==> config.mk <==
export PLATFORM = ihp-sg13g2
export DESIGN_NAME = fir_coeff_bank
export DESIGN_NICKNAME = d
export VERILOG_FILES = /design/src/rtl/fir_coeff_bank.sv
export SDC_FILE = /design/constraint.sdc
export NUM_CORES = 1
export LEC_CHECK = 0
export BUFFER_PORTS_ARGS = -buffer_cell sg13g2_buf_2
export CORE_MARGIN = 20
export CORE_UTILIZATION = 45
export CTS_CLUSTER_SIZE = 5
export DETAILED_ROUTE_END_ITERATION = 10
export HOLD_SLACK_MARGIN = 0.08
export PLACE_DENSITY = 0.71
export REMOVE_ABC_BUFFERS = 1
export SETUP_SLACK_MARGIN = 0.2
export SYNTH_ARGS = -nofsm -noshare
export SYNTH_HDL_FRONTEND = slang
export SYNTH_SLANG_ARGS = --single-unit
==> constraint.sdc <==
create_clock -name clk -period 1.5 [get_ports clk]
set_input_delay 0.3 -clock clk [delete_from_list [all_inputs] [get_ports clk]]
set_output_delay 0.3 -clock clk [all_outputs]
set_load 0.005 [all_outputs]
==> src/rtl/fir_coeff_bank.sv <==
// fir_coeff_bank: coefficient store for the FIR filter.
//
// The command decoder loads coefficient words one after another. The next
// free location is always mem[wr_cnt]. A clear command walks through every
// word and writes it to zero, one word per clock. The filter datapath reads
// a tap through a registered port, so read data appears one cycle after the
// address.
//
// Optional build macro: FIR_COEFF_SYMMETRIC_EN
//   Undefined: NTAPS stores are accepted, and rd_addr selects a word directly.
//   Defined:   only NTAPS/2 stores are accepted, and the upper half of the
//              tap range mirrors the lower half (linear-phase filter). The
//              clear sweep still zeroes all NTAPS words.
//
// Parameters: NTAPS (word count, power of two, >= 4), CW (word width),
//             AW (address width, log2(NTAPS))
// Ports:
//   clk       in   clock; every register updates on its rising edge
//   rst       in   asynchronous reset, active high
//   c_sto     in   one-cycle store strobe; coeff_in is sampled in that cycle
//   c_clr     in   one-cycle clear-all strobe
//   coeff_in  in   [CW-1:0] coefficient word to store
//   rd_addr   in   [AW-1:0] tap read address
//   rd_data   out  [CW-1:0] registered coefficient at rd_addr
//   busy      out  high while a clear sweep is in progress
//   full      out  high when every writable location has been loaded
//   err       out  sticky flag; set when a store is dropped
//   wr_cnt    out  [AW:0] number of words loaded since the last clear
//
// state    | meaning
// ---------+----------------------------------------------------
// IDLE     | accepting stores and clear commands
// CLEARING | zeroing mem[sweep_ptr], one word per cycle

module fir_coeff_bank #(
  parameter int NTAPS = 8,
  parameter int CW    = 16,
  parameter int AW    = 3
) (
  input  logic          clk,
  input  logic          rst,
  input  logic          c_sto,
  input  logic          c_clr,
  input  logic [CW-1:0] coeff_in,
  input  logic [AW-1:0] rd_addr,
  output logic [CW-1:0] rd_data,
  output logic          busy,
  output logic          full,
  output logic          err,
  output logic [AW:0]   wr_cnt
);

  typedef enum logic {IDLE, CLEARING} state_t;

  localparam logic [AW-1:0] LAST_ADDR = AW'(NTAPS - 1);
`ifdef FIR_COEFF_SYMMETRIC_EN
  localparam logic [AW:0]   CAP       = (AW+1)'(NTAPS / 2);
  localparam logic [AW-1:0] HALF_ADDR = AW'(NTAPS / 2);
`else
  localparam logic [AW:0]   CAP       = (AW+1)'(NTAPS);
`endif

  state_t        state_q, state_d;
  logic [AW:0]   wr_cnt_q, wr_cnt_d;
  logic [AW-1:0] sweep_q, sweep_d;
  logic          err_q, err_d;

  logic          mem_we;
  logic [AW-1:0] mem_waddr;
  logic [CW-1:0] mem_wdata;
  logic [AW-1:0] rd_eff;

  logic [CW-1:0] mem [NTAPS];

  // wr_cnt stops at CAP, so full stays up until a clear and the count never wraps.
  assign full   = (wr_cnt_q == CAP);
  assign busy   = (state_q == CLEARING);
  assign err    = err_q;
  assign wr_cnt = wr_cnt_q;

  always_ff @(posedge clk or posedge rst) begin
    if (rst) begin
      state_q  <= IDLE;
      wr_cnt_q <= '0;
      sweep_q  <= '0;
      err_q    <= 1'b0;
    end else begin
      state_q  <= state_d;
      wr_cnt_q <= wr_cnt_d;
      sweep_q  <= sweep_d;
      err_q    <= err_d;
    end
  end

  always_comb begin
    state_d   = state_q;
    wr_cnt_d  = wr_cnt_q;
    sweep_d   = sweep_q;
    err_d     = err_q;
    mem_we    = 1'b0;
    mem_waddr = wr_cnt_q[AW-1:0];
    mem_wdata = coeff_in;
    case (state_q)
      IDLE: begin
        // A clear command takes priority, and a store in the same cycle is ignored.
        if (c_clr) begin
          state_d = CLEARING;
          sweep_d = '0;
        end else if (c_sto) begin
          if (full) begin
            err_d = 1'b1;
          end else begin
            mem_we   = 1'b1;
            wr_cnt_d = wr_cnt_q + (AW+1)'(1);
          end
        end
      end
      CLEARING: begin
        mem_we    = 1'b1;
        mem_waddr = sweep_q;
        mem_wdata = '0;
        sweep_d   = sweep_q + AW'(1);
        if (c_sto) err_d = 1'b1;
        // The cycle that clears the last word ends the sweep.
        // A store in that same cycle is dropped, and err still ends at 0.
        if (sweep_q == LAST_ADDR) begin
          state_d  = IDLE;
          wr_cnt_d = '0;
          err_d    = 1'b0;
        end
      end
      default: state_d = IDLE;
    endcase
  end

  always_ff @(posedge clk) begin
    if (mem_we) mem[mem_waddr] <= mem_wdata;
  end

`ifdef FIR_COEFF_SYMMETRIC_EN
  // Taps in the upper half read their mirror image in the lower half.
  assign rd_eff = (rd_addr >= HALF_ADDR) ? (LAST_ADDR - rd_addr) : rd_addr;
`else
  assign rd_eff = rd_addr;
`endif

  // The memory write above also takes effect on this edge.
  // A read and a write to the same word in one cycle therefore returns the old data.
  always_ff @(posedge clk or posedge rst) begin
    if (rst) rd_data <= '0;
    else     rd_data <= mem[rd_eff];
  end

endmodule

==> results.md, run 1 <==
* Post-Synthesis Cells at 791
* Pins over their fanout limit at 1
* Most common cell on crit path: buf_2
* Final period utilization at 84.99%
* RSZ-0062 raised after global routing: yes
* Hold Startpoint: coeff_in[10]
* Yosys warning count at 1
* Port bufs at 45
* Worst R2R Path Depth at 9
* Post-layout util at 57.60%
* Commonest cells after routing, fill and taps aside: dfrbpq_1, tiehi, nand3_1
* CP arrival at 1520 ps
* Mapped cell area at 14570 µm²
* Critical Path Slowest Stage Cell: dfrbpq_2
* Metal4 usage at 0.2295%
* Startpoint types: flop
* Dpl ws at 83.90 ps
* Top Usage Layer GRT: Metal2
* Leak pwr at 0.9483 µW
* Largest net degree at the start of global routing at 17
* TNS Setup at 0 ps
* MaxCap Viol Count at 0
* Gr usage total at 8.380%
* Dominant synthesized flop cell: dfrbpq_1
* Yosys reg bits at 153
* Final net count at 1093
* Global Route Metal2 Usage at 21.15%
* Core box area at 31210 µm²
* Worst r2r src: wr_cnt[0]$_DFFE_PP0P_
* Setup Skew at 6.395 ps
* Syn Area/Cell at 18.41 µm²
* WS Path Type: flop to flop
* Design Area, Final at 17980 µm²
* Wire per inst at 28.36 µm
* Total iterations of the first detailed-routing run at 4
* Upper clock frequency limit at 784.4 MHz
* Hold Path Depth at 3
* Via count at 6461
* Status: finished, violations left
* Critical path's top delay family: buffers and inverters
* Pwr Density at 882.1 nW/µm²
* TritonCTS Sinks at 153
* CP Cell Sequence: or3_1 > o21ai_1 > buf_2 > buf_2 > buf_8 > buf_8 > buf_2 > nand3_1 > nand3_1
* Peak VDD IR at 10720 µV
* Detailed Place HPWL at 21.87 mm
* Die X at 219.9 µm
* DRC at 0
* Sequential share of the synthesized area at 51.46%
* Endpoint type of the worst setup path: flop
* Layout cell share with drive strength beyond 1 at 15.44%
* Initial antenna violation count at 0
* Final ANT Viol Nets at 0
* Tap cells at 0
* Starting density of the core at 46.66%
* Clock slew at reported path FFs at 30 ps
* Clk buf depth at 3
* Commonest non-fill, non-tap cell in the layout: dfrbpq_1
* Final WL at 30.49 mm
* Final setup violation count at 0
* Hold EP: mem[3][10]$_DFFE_PP_
* Number of unique standard cell types used by synthesis at 27
* Die H at 219.9 µm
* # rows at 46
* Routed vias/inst at 6.010
* Dpl cell area at 16090 µm²
* Worst min path class: input port to flop
* Clock root buffer: buf_8
* Critical Path Start: wr_cnt[0]$_DFFE_PP0P_
* CTS tree: done
* Placed Cells at 999
* I/O pins at 46
* Hold Fails Final Rpt at 0
* Gr ovfl total at 0
* Area growth from synthesis to layout at 23.44%
* Clock Latency Late Sink at 370 ps
* Slew HR at 84.33%
* WP data required at 1750 ps
* Worst path bufs/invs at 5
* ANT cells at 0
* Global-route wire length before repair at 46.35 mm
* Failing checks: fanout limit
* CTS buffer count at 49
* Crit path largest cell delay at 180 ps
* Final worst slack at 225.2 ps
* Placer Congestion at 0.4680
* Max-slew violation count at 0
* Iteration-0 DRC Markers at 296
* Metal3 Track Usage GR at 13.07%
* Capturing point of the worst reg2reg path: mem[6][11]$_DFFE_PP_
* Reg2Reg Setup Slack at 230 ps
* Final Non-Filler Cells at 1075
* Total die area at 48360 µm²
* CTS H-Tree Depth at 5
* Worst Max-Slew Pin Slew at 393.0 ps
* Vias in the first global route at 6669
* Crit path time final at 1275 ps
* Crit-path max FO at 8
layout make-up:
cell class / instances / area (µm²)
Clock inverter: 7 / 38.10
Clock buffer: 49 / 1504
Timing Repair Buffer: 178 / 1753
Tie cell: 128 / 929.0
Multi-Input combinational cell: 523 / 6056
Inverter: 37 / 201.4
Fill cell: 1630 / 13230
Sequential cell: 153 / 7499
metal layers:
| layer | wire length (µm) | part of all wire (%) |
|---|---|---|
| Metal3 | 13090 | 43 |
| Metal4 | 1062 | 3.5 |
| Metal2 | 16330 | 54 |
| Metal5 | 0 | 0 |
metrics by stage:
step	hold slack [ps]	power (µW)
floorplan	270.6	9628
global placement	286.0	10940
detailed placement	287.1	11040
CTS	80.42	15680
global route	85.29	16510
finish	102.8	15860
Yosys cell counts, types with 7 or more instances:
| cell | n | share of area (%) |
|---|---|---|
| nor3_1 | 34 | 2.1 |
| o21ai_1 | 40 | 2.5 |
| dfrbpq_1 | 153 | 51 |
| mux4_1 | 32 | 8.4 |
| inv_1 | 37 | 1.4 |
| a22oi_1 | 19 | 1.4 |
| buf_8 | 12 | 1.9 |
| mux2_1 | 16 | 2.0 |
| buf_1 | 38 | 1.9 |
| buf_2 | 20 | 1.2 |
| nand2_1 | 106 | 5.3 |
| and2_1 | 11 | 0.69 |
| nor2_1 | 8 | 0.40 |
| nor2b_1 | 27 | 1.7 |
| a21o_1 | 44 | 3.8 |
| nand3b_1 | 51 | 4.4 |
| nand3_1 | 123 | 7.7 |
| buf_4 | 7 | 0.70 |
worst max path at each step:
stage                                      end  cells after the start  slack (ps)
after floorplan            mem[3][0]$_DFFE_PP_                      4       -2360
after global placement     mem[6][0]$_DFFE_PP_                      8         110
after detailed placement   mem[6][0]$_DFFE_PP_                      8          80
after CTS                                 busy                      4         150
after global routing      mem[2][11]$_DFFE_PP_                      9         100
final                     mem[6][11]$_DFFE_PP_                      9         230
sequential cells by signal, summed over array words and instances (netlist names):
| signal | count |
|---|---|
| mem | 128 |
| rd_data | 16 |
| wr_cnt | 4 |
| busy | 1 |
| sweep_q | 3 |
| err | 1 |
tightest hold or removal path: stages:
cell     delay (ps)
buf_2            60
nand2_1          30
o21ai_1          40
kinds of logic after synthesis:
group	after synthesis	share of synthesized area [%]
flops	153	51.46
xor+xnor	1	0.09966
buf+inv	114	7.163
other cells	1	0.04983
compound gates	104	7.806
mux	48	10.36
simple gates	370	23.06
where the power goes:
part	internal, µW	switching [µW]	total (µW)
sequential	7250	536	7790
combinational	1670	1810	3470
clock	3170	1420	4600
total	12100	3770	15900
timing repair:
| item | 4_1_cts | 5_1_grt |
|---|---|---|
| gates resized for setup | 9 | 23 |
| hold endpoints to repair | 0 | 2 |
| hold buffers | 0 | 2 |
| endpoints found under the setup margin | 36 | 103 |
| pin swaps | 3 | 6 |
| cloned | 0 | 0 |
| setup buffers | 9 | 9 |
Note: power is estimated with default switching activity, not from simulation.
==> run 2, diff against run 1 <==
Settings changed: ABC_AREA set to 1, PLACE_DENSITY 0.71 to 0.73.
Clock period 1.5 ns to 1.15 ns, I/O delays scaled along.
==> run 2 against run 1 <==
  * Die area rose by 1.4%
  * Critical path type unchanged
  * Synthesized cell count rose by 23%
  * Sequential cell count did not move
  * The run ends with fanout limit, setup timing unresolved
  * Largest cell class unchanged
  * Critical endpoint is now mem[7][10]$_DFFE_PP_
  * Total power rose by 65%
  * Clock power rose by 30%
  * Global-route usage rose by 0.63 points
  * Highest routed layer unchanged
==> results.md, run 2 <==
* WL Metal3 at 14.30 mm
* Gr usage total at 9.008%
* Commonest cells after routing, fill and taps aside: nand2_1, dfrbpq_1, nand2_2
* Upper clock frequency limit at 835.5 MHz
* DRC at 0
* # rows at 47
* Psw at 7297 µW
* Sw frac at 27.91%
* Dominant synthesized flop cell: dfrbpq_1
* Clock slew at reported path FFs at 30 ps
* Hold Fails Final Rpt at 0
* Top Usage Layer GRT: Metal2
* Critical path's top delay family: buffers and inverters
* Area growth from synthesis to layout at 38.70%
* Max-slew violation count at 0
* Reg2Reg Setup Slack at -50 ps
* Starting density of the core at 46.06%
* CTS tree: done
* Failing checks: fanout limit, setup timing
* Flop pwr share at 42.1%
* Total iterations of the first detailed-routing run at 5
* Clock root buffer: buf_8
* Sequential share of the synthesized area at 50.61%
* Metal4 usage at 0.1086%
* Die H at 221.4 µm
* WP data required at 1390 ps
* Endpoint type of the worst setup path: flop
* Pwr Density at 1273 nW/µm²
* Detailed Place HPWL at 23.60 mm
* Final worst slack at -46.93 ps
* Commonest non-fill, non-tap cell in the layout: nand2_1
* Worst min path class: input port to flop
* ANT cells at 0
* Gr ovfl total at 0
* Port bufs at 45
* Global Route Metal2 Usage at 23.01%
* Crit path time final at 1197 ps
* CTS buffer count at 49
* Most frequent cell after synthesis: nand2_1
* Status: finished, violations left
* Final WL at 34.56 mm
* MaxCap Viol Count at 0
* Worst Setup EP: mem[7][10]$_DFFE_PP_
* Metal4 routed WL at 1.861 mm
* Final setup violation count at 101
* Design Area, Final at 20540 µm²
* Vias in the first global route at 7642
* Clock power share at 23.0%
* Via count at 7760
* Worst path bufs/invs at 5
* TritonCTS Sinks at 153
* DRT Metal2 WL at 18.39 mm
* Final Non-Filler Cells at 1331
* Yosys reg bits at 153
* Syn Area/Cell at 15.19 µm²
* Worst Max-Slew Pin Slew at 205.8 ps
* Routed vias/inst at 5.830
* Layout cell share with drive strength beyond 1 at 30.05%
* Largest net degree at the start of global routing at 17
* Wire per inst at 25.96 µm
* Largest reg by FF count: mem
* Clock Latency Late Sink at 370 ps
* Max FFs per register at 128
* Slew HR at 91.79%
* CTS H-Tree Depth at 5
* Setup Skew at 5.966 ps
* Mapped cell area at 14810 µm²
* Cell taking the most area after synthesis: dfrbpq_1
* Yosys warning count at 1
* Placed Cells at 1231
* Iteration-0 DRC Markers at 477
* Crit-path max FO at 6
* Core box area at 32150 µm²
* WS Path Type: flop to flop
* Placer Congestion at 0.4640
* Critical Path Start: wr_cnt[1]$_DFFE_PP0P_
* Critical Path Slowest Stage Cell: dfrbpq_2
* Initial antenna violation count at 0
* CP Cell Sequence: buf_2 > buf_8 > buf_8 > nand3_1 > nand2_2 > nand3_1 > buf_4 > buf_8 > nand2_1 > nand2_1
* Leak pwr at 0.9045 µW
* Share of the synthesized area in the top cell type at 50.61%
* Dpl cell area at 17400 µm²
* Tap cells at 0
* Final ANT Viol Nets at 0
* Total die area at 49020 µm²
* CP arrival at 1440 ps
* Number of unique standard cell types used by synthesis at 25
* TNS Setup at -2198 ps
* Peak VDD IR at 23800 µV
* Crit path largest cell delay at 210 ps
* Final period utilization at 104.1%
* Most common cell on crit path: buf_8
* Dpl ws at -68.67 ps
* Worst R2R Path Depth at 10
* I/O pins at 46
* Critical path depth in cells at 10
* Worst r2r src: wr_cnt[1]$_DFFE_PP0P_
* Top cells by count, synth: nand2_1, dfrbpq_1, nand4_1
* Metal3 Track Usage GR at 13.91%
* Logic pwr share at 35.0%
* Top cells by area, synth: dfrbpq_1, nand2_1, nand4_1, nand2b_1, o21ai_1
* Pins over their fanout limit at 1
* Capturing point of the worst reg2reg path: mem[7][10]$_DFFE_PP_
* Die X at 221.4 µm
* Post-Synthesis Cells at 975
* Final net count at 1349
* Clk buf depth at 3
* RSZ-0062 raised after global routing: yes
* Global-route wire length before repair at 51.08 mm
* Startpoint types: flop
* Pint at 18850 µW
==> run 2: changes by cell type in the layout (fill, tap and decap cells not counted), sizes merged, moves of 18 or more <==
cell / previous run / this run
nand3: 123 / 25
nand2: 106 / 297
nand2b: 3 / 65
nand3b: 51 / 1
a21oi: 1 / 19
a21o: 44 / 2
mux4: 32 / 0
buf: 225 / 325
nor2: 8 / 47
nand4: 0 / 128
nor3: 34 / 0
==> run 2: power by group through the flow <==
| stage | registers, µW | logic [µW] | clock network, µW |
|---|---|---|---|
| final | 11000 | 9150 | 6000 |
| after global routing | 11100 | 9810 | 6280 |
| after CTS | 10900 | 7630 | 6030 |
| after detailed placement | 10900 | 7060 | 0 |
| after global placement | 10900 | 6900 | 0 |
| after floorplan | 10800 | 3230 | 0 |
==> run 2: how the worst min path moves through the flow <==
| stage | to | slack, ps | cells after the start | start |
|---|---|---|---|---|
| floorplan | mem[0][0]$_DFFE_PP_ | 260 | 2 | mem[0][0]$_DFFE_PP_ |
| global placement | mem[2][10]$_DFFE_PP_ | 270 | 2 | mem[2][10]$_DFFE_PP_ |
| detailed placement | mem[6][1]$_DFFE_PP_ | 280 | 2 | mem[6][1]$_DFFE_PP_ |
| CTS | rd_data[2]$_DFF_PP0_ | 110 | 2 | rd_addr[1] |
| global route | rd_data[2]$_DFF_PP0_ | 140 | 2 | rd_addr[1] |
| finish | rd_data[2]$_DFF_PP0_ | 140 | 2 | rd_addr[1] |
==> run 2: per-stage QoR <==
step                total power (µW)  util [%]  hold slack (ps)
finish                         26150     63.89            141.8
global route                   27230     63.89            136.7
CTS                            24520     60.42            113.5
detailed placement             17970     54.11            277.0
global placement               17770     54.11            273.1
floorplan                      14020         -            263.8
==> run 2: final cells by class <==
cell class                 count  area [µm²]
fill                        1542       11610
sequential                   153        7504
multi-input combinational    687        6454
timing repair buffer         276        3914
clock buffer                  49        1504
tie                          128       929.0
inverter                      31       197.8
clock inverter                 7       38.10
==> run 2: kinds of logic after synthesis <==
| group | count (synthesis) | share of synthesized area, % |
|---|---|---|
| AOI/OAI and AO/OA | 90 | 5.767 |
| xor gates and xnor gates | 2 | 0.1960 |
| buffers and inverters | 134 | 8.785 |
| DFF | 153 | 50.61 |
| other | 1 | 0.04901 |
| and+or+nand+nor | 595 | 34.59 |
==> run 2: layer usage <==
layer,up-vias,share of wire (%)
Metal1,3937,-
Metal2,3516,53
Metal3,307,41
Metal4,0,5.4
Metal5,-,0
==> run 2: repair_timing <==
item | in CTS | in global routing
setup endpoints to repair | 140 | 140
setup buffers | 25 | 19
hold buffers | 0 | 0
endpoints found under the hold margin | 0 | 0
pin swaps | 25 | 48
gates resized for setup | 42 | 168
